[src/rtl/cpu_pkg.sv]
// Shared CPU definitions: M-extension divide op encodings, funct3 values and
// the divider state encoding.
package cpu_pkg;

  localparam logic [1:0] DIV_OP_DIV  = 2'b00;
  localparam logic [1:0] DIV_OP_DIVU = 2'b01;
  localparam logic [1:0] DIV_OP_REM  = 2'b10;
  localparam logic [1:0] DIV_OP_REMU = 2'b11;

  localparam logic [2:0] F3_DIV  = 3'b100;
  localparam logic [2:0] F3_DIVU = 3'b101;
  localparam logic [2:0] F3_REM  = 3'b110;
  localparam logic [2:0] F3_REMU = 3'b111;

  typedef enum logic [1:0] {
    DIV_IDLE = 2'd0,
    DIV_CALC = 2'd1,
    DIV_FIN  = 2'd2,
    DIV_FAST = 2'd3
  } div_state_e;

  // The divide funct3 values were chosen so their low two bits are the op code.
  function automatic logic [1:0] div_op_from_funct3(input logic [2:0] funct3);
    return funct3[1:0];
  endfunction

endpackage

[src/rtl/div_step.sv]
// One radix-2 restoring division iteration, purely combinational.
module div_step #(
  parameter int W = 32
) (
  input  logic [W:0]   rem,
  input  logic [W-1:0] quo,
  input  logic [W-1:0] dvs,
  output logic [W:0]   rem_next,
  output logic [W-1:0] quo_next
);

  logic [W+1:0] shifted;
  logic [W+1:0] diff;

  assign shifted = {rem, quo[W-1]};
  assign diff    = shifted - {2'b00, dvs};

  // The top bit of diff is the borrow: set means the trial subtract failed.
  always_comb begin
    if (!diff[W+1]) begin
      rem_next = diff[W:0];
      quo_next = {quo[W-2:0], 1'b1};
    end else begin
      rem_next = shifted[W:0];
      quo_next = {quo[W-2:0], 1'b0};
    end
  end

endmodule

[src/rtl/div_unit.sv]
// Multi-cycle RV32M divider (DIV/DIVU/REM/REMU), restoring radix-2 with a
// fast path for divide-by-zero and signed overflow. Optional DIV_DBZ_FLAG_EN adds dbz.
module div_unit
  import cpu_pkg::*;
#(
  parameter int DATA_WIDTH = 32,
  parameter int CNT_WIDTH  = 6
) (
  input  logic                  clk,
  input  logic                  rst,
  input  logic                  start,
  input  logic [1:0]            op,
  input  logic [DATA_WIDTH-1:0] dividend,
  input  logic [DATA_WIDTH-1:0] divisor,
  input  logic                  flush,
  output logic                  busy,
  output logic                  done,
`ifdef DIV_DBZ_FLAG_EN
  output logic                  dbz,
`endif
  output logic [DATA_WIDTH-1:0] result
);

  localparam int W = DATA_WIDTH;
  localparam logic [CNT_WIDTH-1:0] LAST_CNT = CNT_WIDTH'(DATA_WIDTH);

  div_state_e state, state_next;

  logic [CNT_WIDTH-1:0] cnt;
  logic [W:0]           rem_q, rem_nx;
  logic [W-1:0]         quo_q, quo_nx;
  logic [W-1:0]         dvs_q;
  logic [W-1:0]         fast_q;
  logic [W-1:0]         result_q;
  logic                 is_rem_q, neg_quo_q, neg_rem_q;
`ifdef DIV_DBZ_FLAG_EN
  logic                 dbz_q;
`endif

  logic         is_signed, a_neg, b_neg, div_zero, ovf, accept;
  logic [W-1:0] abs_a, abs_b, fast_val, final_val;

  assign is_signed = ~op[0];
  assign a_neg     = is_signed & dividend[W-1];
  assign b_neg     = is_signed & divisor[W-1];
  assign abs_a     = a_neg ? -dividend : dividend;
  assign abs_b     = b_neg ? -divisor : divisor;
  assign div_zero  = (divisor == '0);
  assign ovf       = is_signed && (dividend == {1'b1, {(W-1){1'b0}}}) && (divisor == '1);
  // Overflow DIV returns the most negative value, which is the dividend itself.
  assign fast_val  = div_zero ? (op[1] ? dividend : '1) : (op[1] ? '0 : dividend);
  assign accept    = start & ~flush & (state == DIV_IDLE);

  div_step #(.W(W)) u_step (
    .rem      (rem_q),
    .quo      (quo_q),
    .dvs      (dvs_q),
    .rem_next (rem_nx),
    .quo_next (quo_nx)
  );

  // NOTE: sequential state uses non-blocking (<=) so every flop samples pre-edge values.
  always_ff @(posedge clk) begin
    if (rst) state <= DIV_IDLE;
    else     state <= state_next;
  end

  // NOTE: every output of a combinational block gets a default first, so no path infers a latch.
  always_comb begin
    state_next = state;
    unique case (state)
      DIV_IDLE: if (accept) state_next = (div_zero || ovf) ? DIV_FAST : DIV_CALC;
      DIV_CALC: if (cnt == LAST_CNT) state_next = DIV_FIN;
      DIV_FIN:  state_next = DIV_IDLE;
      DIV_FAST: state_next = DIV_IDLE;
      default:  state_next = DIV_IDLE;
    endcase
    if (flush) state_next = DIV_IDLE;
  end

  always_comb begin
    final_val = fast_q;
    if (state != DIV_FAST) begin
      if (is_rem_q) final_val = neg_rem_q ? -rem_q[W-1:0] : rem_q[W-1:0];
      else          final_val = neg_quo_q ? -quo_q : quo_q;
    end
  end

  assign busy   = (state != DIV_IDLE);
  assign done   = ((state == DIV_FIN) || (state == DIV_FAST)) && !flush;
  assign result = done ? final_val : result_q;
`ifdef DIV_DBZ_FLAG_EN
  assign dbz    = done & dbz_q;
`endif

  // NOTE: the datapath is a handful of flops, not a memory, so all of it is reset.
  always_ff @(posedge clk) begin
    if (rst) begin
      cnt       <= '0;
      rem_q     <= '0;
      quo_q     <= '0;
      dvs_q     <= '0;
      fast_q    <= '0;
      result_q  <= '0;
      is_rem_q  <= 1'b0;
      neg_quo_q <= 1'b0;
      neg_rem_q <= 1'b0;
`ifdef DIV_DBZ_FLAG_EN
      dbz_q     <= 1'b0;
`endif
    end else begin
      if (accept) begin
        cnt       <= '0;
        rem_q     <= '0;
        quo_q     <= abs_a;
        dvs_q     <= abs_b;
        fast_q    <= fast_val;
        is_rem_q  <= op[1];
        neg_quo_q <= a_neg ^ b_neg;
        neg_rem_q <= a_neg;
`ifdef DIV_DBZ_FLAG_EN
        dbz_q     <= div_zero;
`endif
      end else if (state == DIV_CALC && cnt != LAST_CNT) begin
        rem_q <= rem_nx;
        quo_q <= quo_nx;
        cnt   <= cnt + CNT_WIDTH'(1);
      end
      if (done) result_q <= final_val;
    end
  end

endmodule

[config.mk]
export PLATFORM = ihp-sg13g2
export DESIGN_NAME = div_unit
export DESIGN_NICKNAME = d
export VERILOG_FILES = /design/src/rtl/cpu_pkg.sv /design/src/rtl/div_step.sv /design/src/rtl/div_unit.sv
export SDC_FILE = /design/constraint.sdc
export NUM_CORES = 1
export LEC_CHECK = 0
export BUFFER_PORTS_ARGS = -buffer_cell sg13g2_buf_1
export CELL_PAD_IN_SITES_DETAIL_PLACEMENT = 0
export CELL_PAD_IN_SITES_GLOBAL_PLACEMENT = 1
export CORE_ASPECT_RATIO = 0.5
export CORE_MARGIN = 30
export CORE_UTILIZATION = 47
export CTS_CLUSTER_DIAMETER = 40
export DETAILED_ROUTE_END_ITERATION = 8
export PLACE_DENSITY_LB_ADDON = 0.1
export SLEW_MARGIN = 20
export SYNTH_ARGS = -nofsm -noshare
export SYNTH_HDL_FRONTEND = slang
export SYNTH_SLANG_ARGS = --single-unit
[constraint.sdc]
create_clock -name clk -period 4.1 [get_ports clk]
set_input_delay 0.82 -clock clk [delete_from_list [all_inputs] [get_ports clk]]
set_output_delay 0.82 -clock clk [all_outputs]
set_load 0.01 [all_outputs]
==> out/metrics.cfg, run 1 <==
[routing]
ant_nets = 0
wl_metal4_mm = 1.31
metal2_length_mm = 28.7
via_per_inst = 6.06
dr.pass1.iters = 5
wl_mm = 58.4
wl_per_cell_um = 28.1
wl_metal3_mm = 28.4
vias = 12600
drc = 0
drt_iter0_drc = 611
highest_layer = Metal4

[clock_network]
postCtsSetupRepairBufs = 0
clkLatencyLatePin_ns = 0.30
clk_root_buffer_cell = buf_16
tritoncts = done
cts_resized = 0
path_clk_slew_ns = 0.02
htree_levels = 5
cts_max_path_buffers = 3
clock_sinks = 172
cts_buffers = 49
cts_hold_buf = 0

[global_route]
grt.overflow.total = 0
grt_pass1_wl_mm = 89.4
grt_start_max_net_pins = 17
grt_usage_pct = 8.96
grt_pass1_vias = 12900
antenna_found_initial = 0

[cells_and_area]
n_antenna_cell = 0
drive_gt1_share_pct = 3.08
syn2layout_area_growth_pct = 13.0
final_cells = 2080
final_common_cell = buf_1
fin_util_pct = 54.1
multi_input_area_sq_um = 13500
seqCellArea_sq_um = 8430
n_fill_cell = 3010
finalNetCount = 2140
mostFrequentLayoutCells = 258 x buf_1, 185 x o21ai_1, 177 x nand2_1

[timing]
drv_fanout = 1
worst_slew_pin_slew_ns = 0.585
report.final.setup_viol = 0
timing.hold.ws_ns = 0.299
finClkSkew_ns = 0.00793
slew_headroom_pct = 76.7
period_share_pct = 91.3
fin_crit_ns = 3.74
setup_tns_ns = 0
fin_ws_ns = 0.356
slew_violations = 0
rsz0062_at_grt = no
fmax_mhz = 267
hold_viol = 0

[setup_path]
reg2reg_from = dvs_q[11]
cp_common_cell = or4_1
crit_start = rem_q[2]
path_class = register to output pin
crit_path_end_kind = output pin
critPathRequiredTime_ns = 3.28
arrival_ns = 2.92
critPathMaxFanout = 8
cp_slowest_stage_delay_ns = 0.35
r2r_cells = 15
crit_path_top_delay_cell = nand3b_1
crit_chain = or4_1 -> or4_1 -> nor4_1 -> nand3b_1 -> or4_1 -> nor2b_1 -> nor2b_1 -> xor2_1 -> a221oi_1 -> o21ai_1 -> buf_1
critPathLaunchType = register

[outcome]
status = finished with violations
violations = fanout limit

[floorplan]
floorplan.initialDensity_pct = 47.8
dieArea_sq_um = 84800
n_tap_cell = 0
die_h_um = 221
pin_count = 104
placementRows = 42
die_x_um = 383
core_sq_um = 51200

[yosys]
avgSynthCellArea_sq_um = 13.2
synth-main-ff-cell = dfrbpq_1
synthCells = 1855
ys_ff_latch = 172
yosysUniqueCellTypes = 34
ys.warnings.count = 1
syn-cell-area_sq_um = 24500
seq_area_frac_synth_pct = 34.4

[placed_design]
port_buffers = 103
dpl.hpwl_mm = 47.4
dp_cells = 2019
gp_congestion = 0.500
dp_slack_ns = 0.473

[worst_hold_path]
min_path_cells = 2
hp-start = result_q[20]
hold_class = register to register

[job]
cap_violations = 0

[pwr]
power_density_nw_per_um2 = 196
vdd_drop_max_uv = 5720
p_leak_nw = 1600

## critical path: cells and delay by family, from the launching register on
kind                   cells  cell delay [ns]
flip-flops                 1             0.26
AO/OA/AOI/OAI              2             0.50
buffers and inverters      1             0.12
AND/OR/NAND/NOR            7             1.65
XOR/XNOR                   1             0.10
## state kept, by name, summed over array words and instances (netlist names)
register   flops
fast_q        32
result_q      32
state          2
quo_q         32
neg_rem_q      1
cnt            6
is_rem_q       1
rem_q         33
neg_quo_q      1
dvs_q         32
## cells by family after synthesis
kind of cell	after synthesis	synth area share, %
mux	8	0.592
buf+inv	332	10.6
compound gates	457	18.3
xor+xnor	167	9.89
simple gates	718	26.2
other cells	1	0.0296
flops	172	34.4
## per-stage QoR
step / cell area [sq um] / power [mW]
floorplan: 25700 / 2.88
global placement: 25400 / 3.00
detailed placement: 25400 / 3.01
CTS: 27700 / 5.45
global route: 27700 / 5.61
finish: 27700 / 5.44
## power by group
part / internal (mW) / total (mW) / switching (mW)
sequential: 2.36 / 2.41 / 0.0495
combinational: 0.215 / 0.602 / 0.387
clock: 1.74 / 2.43 / 0.686
total: 4.31 / 5.44 / 1.12
## synth_stat cells (30+ instances only)
cell,instances,area share [%]
nand2_1,177,5.2
inv_1,65,1.4
xnor2_1,105,6.2
nor3_1,56,2.1
o21ai_1,185,6.8
a22oi_1,41,1.8
buf_2,39,1.4
nand3_1,51,1.9
and2_1,52,1.9
nor2_1,156,4.6
dfrbpq_1,172,34
nand4_1,38,1.7
nor2b_1,39,1.4
a221oi_1,35,2.1
or4_1,30,1.8
xor2_1,62,3.7
a21oi_1,176,6.5
nand2b_1,32,1.2
buf_1,209,6.2
## routing by layer
layer / vias to the layer above / track usage [%]
Metal5: - / 0
Metal4: 0 / 0.00505
Metal3: 239 / 15.7
Metal2: 5740 / 20.6
Metal1: 6634 / -
## final cells by class
cell class              instances  area share [%]
clock buffers                  49            8.03
multi-input cells            1350            48.7
flip-flops and latches        172            30.4
repair buffers                260            6.85
clock inverters                12           0.236
inverters                      65            1.28
tie cells                     172            4.51
## final timing paths
path | slack [ns] | endpoint
max | 0.36 | result[30]
min reg2reg | 0.30 | result_q[20]
min | 0.30 | result_q[20]
max reg2reg | 0.91 | rem_q[6]
Power figures use the tool's default switching activity.
==> run 2, diff against run 1 <==
==> constraint.sdc (replaced) <==
create_clock -name clk -period 4.1 [get_ports clk]
set_input_delay 0.82 -clock clk [delete_from_list [all_inputs] [get_ports clk]]
set_output_delay 0.82 -clock clk [all_outputs]
set_load 0.05 [all_outputs]
==> run 2 against run 1 <==
Net effect: the flow still finishes with violations (fanout limit); setup slack lost 0.040 ns; final cell count is essentially flat; design area grew 0.12%; highest routed layer is now Metal5.
==> out/metrics.cfg, run 2 (synthesis gave the netlist of run 1 again) <==
[outcome]
status = finished with violations  ; unchanged
violations = fanout limit  ; unchanged

[setup_path]
r2r_slack_ns = 0.81  ; was 0.91 ns
path_class = register to output pin  ; unchanged
arrival_ns = 2.96  ; was 2.92 ns
rr_endpoint = rem_q[7]  ; was rem_q[6]
critPathMaxFanout = 7  ; was 8
critPathLaunchType = register  ; unchanged
critPathRequiredTime_ns = 3.28  ; about the same
crit_path_end_kind = output pin  ; unchanged
r2r_cells = 16  ; was 15
reg2reg_from = rem_q[5]  ; was dvs_q[11]

[timing]
hold_viol = 0  ; unchanged
setup_tns_ns = 0  ; unchanged
finClkSkew_ns = 0.00528  ; was 0.00793 ns
slew_headroom_pct = 77.6  ; was 76.7%
fin_crit_ns = 3.78  ; was 3.74 ns
report.final.setup_viol = 0  ; unchanged
slew_violations = 0  ; unchanged
fin_ws_ns = 0.316  ; was 0.356 ns
rsz0062_at_grt = no  ; unchanged
fmax_mhz = 264  ; was 267 MHz
drv_fanout = 1  ; unchanged
period_share_pct = 92.3  ; was 91.3%
worst_slew_pin_slew_ns = 0.563  ; was 0.585 ns

[cells_and_area]
largest_reg_flops = 33  ; unchanged
multi_input_area_sq_um = 13500  ; unchanged
fin_util_pct = 54.1  ; about the same
n_fill_cell = 3005  ; was 3010
top_register = rem_q  ; unchanged
drive_gt1_share_pct = 3.37  ; was 3.08%
mostFrequentLayoutCells = 251 x buf_1, 185 x o21ai_1, 177 x nand2_1  ; was 258 x buf_1, 185 x o21ai_1, 177 x nand2_1
syn2layout_area_growth_pct = 13.1  ; was 13.0%
n_antenna_cell = 0  ; unchanged
final_common_cell = buf_1  ; unchanged
finalNetCount = 2139  ; was 2140
seqCellArea_sq_um = 8430  ; unchanged
final_cell_area_sq_um = 27700  ; about the same

[routing]
dr.pass1.iters = 5  ; unchanged
wl_metal4_mm = 1.73  ; was 1.31 mm
wl_mm = 58.9  ; was 58.4 mm
drc = 0  ; unchanged
wl_per_cell_um = 28.3  ; was 28.1 um
ant_nets = 0  ; unchanged
metal2_length_mm = 28.4  ; was 28.7 mm
via_per_inst = 6.16  ; was 6.06
wl_metal3_mm = 28.7  ; was 28.4 mm
vias = 12800  ; was 12600
drt_iter0_drc = 718  ; was 611

[clock_network]
cts_hold_buf = 0  ; unchanged
cts_max_path_buffers = 3  ; unchanged
cts_resized = 0  ; unchanged
tritoncts = done  ; unchanged
postCtsSetupRepairBufs = 0  ; unchanged
cts_buffers = 49  ; unchanged
path_clk_slew_ns = 0.02  ; about the same
clock_sinks = 172  ; unchanged
clk_root_buffer_cell = buf_16  ; unchanged
htree_levels = 5  ; unchanged
clkLatencyLatePin_ns = 0.30  ; about the same

[floorplan]
core_sq_um = 51200  ; unchanged
floorplan.initialDensity_pct = 47.8  ; unchanged
placementRows = 42  ; unchanged
pin_count = 104  ; unchanged
die_h_um = 221  ; unchanged
dieArea_sq_um = 84800  ; unchanged
n_tap_cell = 0  ; unchanged
die_x_um = 383  ; unchanged

[worst_hold_path]
hold_end = result_q[16]  ; was result_q[20]
hp-start = result_q[16]  ; was result_q[20]
min_path_cells = 2  ; unchanged
hold_class = register to register  ; unchanged

[placed_design]
gp_congestion = 0.502  ; was 0.500
port_buffers = 103  ; unchanged
dpl.hpwl_mm = 47.6  ; was 47.4 mm
dp_slack_ns = 0.525  ; was 0.473 ns
place_area_sq_um = 25400  ; about the same

[global_route]
grt_pass1_vias = 13000  ; was 12900
grt_start_max_net_pins = 17  ; unchanged
grt_usage_pct = 8.99  ; was 8.96%
grt.overflow.total = 0  ; unchanged
grt_pass1_wl_mm = 89.4  ; about the same
antenna_found_initial = 0  ; unchanged

[pwr]
vdd_drop_max_uv = 7990  ; was 5720 uV
p_leak_nw = 1590  ; was 1600 nW
power_density_nw_per_um2 = 196  ; about the same

[job]
cap_violations = 0  ; unchanged

run 2: changes by cell type in the layout (fill, tap and decap cells not counted), sizes merged:
cell,delta
buf,-1
run 2: how the worst max path moves through the flow:
| stage | start | endpoint |
|---|---|---|
| after floorplan | rem_q[0] | result[31] |
| after global placement | divisor[0] | fast_q[20] |
| after detailed placement | divisor[0] | fast_q[20] |
| after CTS | rem_q[1] | result[30] |
| after global routing | rem_q[1] | result[19] |
| final | rem_q[1] | result[30] |
run 2: area by class of cell:
| class | instances | share of cell area, % |
|---|---|---|
| tie cells | 172 | 4.50 |
| flip-flops and latches | 172 | 30.4 |
| inverters | 65 | 1.28 |
| clock inverters | 12 | 0.236 |
| multi-input cells | 1350 | 48.6 |
| clock buffers | 49 | 8.02 |
| repair buffers | 259 | 6.96 |
run 2: metrics by stage:
step / cells / power, mW / hold WS (ns)
finish: 2079 / 5.44 / 0.296
global placement: 2018 / 3.01 / 0.286
CTS: 2079 / 5.45 / 0.300
global route: 2079 / 5.62 / 0.318
floorplan: 2026 / 2.88 / 0.273
detailed placement: 2018 / 3.02 / 0.293
run 2: metal layers:
layer / GRT usage (%) / share of wire, %
Metal5: 0 / 0.075
Metal4: 0.0303 / 2.9
Metal3: 16.0 / 49
Metal2: 20.4 / 48
run 2: where the power goes:
group / switching, mW / internal [mW]
sequential: 0.0490 / 2.36
clock: 0.685 / 1.74
combinational: 0.393 / 0.215
total: 1.13 / 4.31
run 2: critical path: stages (launching register included):
cell and delay [ns]:
dfrbpq_1 0.24, or4_1 0.28, or4_1 0.23, nor4_1 0.23
nand3b_1 0.33, or4_1 0.32, nor2b_1 0.10, nor2b_1 0.07
xor2_1 0.11, a221oi_1 0.36, o21ai_1 0.18, buf_1 0.22
==> run 3, diff against run 2 <==
clock period = 4.5 ns   (was 4.1 ns; I/O delays follow)
==> run 3 against run 2 <==
Net effect: sequential power decreased by 9.1%; flip-flop and latch count unchanged; die area unchanged; via count decreased by 0.45%; setup slack improved by 0.17 ns; final cell count decreased by 0.19%; clock skew increased by 0.0048 ns; utilization decreased by 0.15 points; critical endpoint unchanged; non-clock buffer count decreased by 4; the run still ends with fanout limit unresolved; register-to-register slack improved by 0.64 ns; clock-buffer cell count unchanged.
==> out/metrics.cfg, run 3 (synthesis gave the netlist of run 1 again) <==
[routing]
metal2_length_mm = 28.9  ; was 28.4 mm
ant_nets = 0  ; unchanged
wl_mm = 58.8  ; was 58.9 mm
wl_metal4_mm = 1.56  ; was 1.73 mm
wl_metal3_mm = 28.3  ; was 28.7 mm
wl_per_cell_um = 28.3  ; about the same
vias = 12800  ; about the same
dr.pass1.iters = 4  ; was 5
drc = 0  ; unchanged
via_per_inst = 6.15  ; was 6.16
highest_layer = Metal4  ; was Metal5
drt_iter0_drc = 757  ; was 718

[setup_path]
rr_endpoint = rem_q[6]  ; was rem_q[7]
critPathLaunchType = register  ; unchanged
crit_path_end_kind = output pin  ; unchanged
critPathMaxFanout = 7  ; unchanged
path_class = register to output pin  ; unchanged
reg2reg_from = rem_q[10]  ; was rem_q[5]
arrival_ns = 3.12  ; was 2.96 ns
r2r_slack_ns = 1.45  ; was 0.81 ns
critPathRequiredTime_ns = 3.60  ; was 3.28 ns
r2r_cells = 15  ; was 16

[clock_network]
postCtsSetupRepairBufs = 0  ; unchanged
cts_buffers = 49  ; unchanged
htree_levels = 5  ; unchanged
cts_resized = 0  ; unchanged
cts_hold_buf = 0  ; unchanged
clk_root_buffer_cell = buf_16  ; unchanged
tritoncts = done  ; unchanged
clock_sinks = 172  ; unchanged
path_clk_slew_ns = 0.02  ; about the same
clkLatencyLatePin_ns = 0.30  ; about the same
cts_max_path_buffers = 3  ; unchanged

[pwr]
p_sw_mw = 1.03  ; was 1.13 mW
power_frac_seq_pct = 44.3  ; was 44.2%
p_leak_nw = 1590  ; about the same
comb_power_share_pct = 11.1  ; was 11.2%
vdd_drop_max_uv = 3160  ; was 7990 uV
switching_share_pct = 20.7  ; about the same
p_total_mw = 4.96  ; was 5.44 mW
power_density_nw_per_um2 = 179  ; was 196 nW/um^2
intPower_mw = 3.93  ; was 4.31 mW
clockPowerShare_pct = 44.6  ; about the same

[timing]
fmax_mhz = 249
finClkSkew_ns = 0.0101  ; was 0.00528 ns
setup_tns_ns = 0  ; unchanged
slew_violations = 0  ; unchanged
drv_fanout = 1  ; unchanged
worst_slew_pin_slew_ns = 0.587  ; was 0.563 ns
rsz0062_at_grt = no  ; unchanged
fin_crit_ns = 4.02
report.final.setup_viol = 0  ; unchanged
period_share_pct = 89.3
slew_headroom_pct = 76.6  ; was 77.6%
hold_viol = 0  ; unchanged

[placed_design]
gp_congestion = 0.501  ; was 0.502
place_area_sq_um = 25400  ; about the same
port_buffers = 103  ; unchanged
dpl.hpwl_mm = 47.7  ; was 47.6 mm

[global_route]
grt.overflow.total = 0  ; unchanged
antenna_found_initial = 0  ; unchanged
grt_pass1_vias = 13000  ; about the same
grt_pass1_wl_mm = 89.9  ; was 89.4 mm
grt_usage_pct = 9.03  ; was 8.99%
grt_start_max_net_pins = 17  ; unchanged

[floorplan]
core_sq_um = 51200  ; unchanged
floorplan.initialDensity_pct = 47.8  ; unchanged
n_tap_cell = 0  ; unchanged
die_x_um = 383  ; unchanged
placementRows = 42  ; unchanged
die_h_um = 221  ; unchanged
pin_count = 104  ; unchanged
dieArea_sq_um = 84800  ; unchanged

[cells_and_area]
finalNetCount = 2135  ; was 2139
mostFrequentLayoutCells = 255 x buf_1, 185 x o21ai_1, 177 x nand2_1  ; was 251 x buf_1, 185 x o21ai_1, 177 x nand2_1
drive_gt1_share_pct = 2.99  ; was 3.37%
top_register = rem_q  ; unchanged
final_cell_area_sq_um = 27600  ; was 27700 sq um
seqCellArea_sq_um = 8430  ; unchanged
largest_reg_flops = 33  ; unchanged
final_common_cell = buf_1  ; unchanged
multi_input_area_sq_um = 13500  ; unchanged
n_fill_cell = 3036  ; was 3005
n_antenna_cell = 0  ; unchanged
syn2layout_area_growth_pct = 12.8  ; was 13.1%
fin_util_pct = 54.0  ; was 54.1%

[worst_hold_path]
hold_end = result_q[20]  ; was result_q[16]
min_path_cells = 2  ; unchanged
hp-start = result_q[20]  ; was result_q[16]
hold_class = register to register  ; unchanged

[outcome]
status = finished with violations  ; unchanged
violations = fanout limit  ; unchanged

[job]
cap_violations = 0  ; unchanged

==> run 3: routing by layer <==
metal   vias to the layer above  GRT usage, %
Metal5                        -             0
Metal4                        0        0.0960
Metal3                      323          15.6
Metal2                     5816          20.9
Metal1                     6618             -
==> run 3: area by class of cell <==
cell class / count / share of cell area (%)
Clock inverter: 12 / 0.236
Inverter: 65 / 1.28
Tie cell: 172 / 4.52
Timing Repair Buffer: 255 / 6.70
Sequential cell: 172 / 30.5
Multi-Input combinational cell: 1350 / 48.7
Clock buffer: 49 / 8.04
==> run 3: power by group through the flow <==
stage	sequential (mW)	clock, mW	combinational (mW)
floorplan	2.17	0	0.454
global placement	2.21	0	0.530
detailed placement	2.21	0	0.541
CTS	2.19	2.23	0.545
global route	2.20	2.30	0.617
finish	2.19	2.21	0.553
==> run 3: how the worst max path moves through the flow <==
stage          cells after the start          to       start  slack [ns]
2_1_floorplan                     16  result[31]    rem_q[0]        1.33
3_3_place_gp                      15   fast_q[6]  divisor[0]        0.87
3_5_place_dp                      15   fast_q[7]  divisor[0]        0.71
4_1_cts                           11  result[30]    rem_q[1]        0.49
5_1_grt                           11  result[30]    rem_q[1]        0.29
6_report                          11  result[30]    rem_q[1]        0.48
==> run 3: through the flow <==
step / worst slack (ns) / instances / hold slack [ns]
floorplan: 1.33 / 2026 / 0.273
global placement: 0.866 / 2014 / 0.287
detailed placement: 0.708 / 2014 / 0.290
CTS: 0.486 / 2075 / 0.296
global route: 0.290 / 2075 / 0.322
finish: 0.481 / 2075 / 0.292
==> run 3: critical path: stages, from the launching register on <==
cell and delay [ns]:
dfrbpq_1 0.24, or4_1 0.27, or4_1 0.24, nor4_1 0.32, nand3b_1 0.39, or4_1 0.33, nor2b_1 0.12, nor2b_1 0.08
xor2_1 0.10, a221oi_1 0.34, o21ai_1 0.17, buf_1 0.21
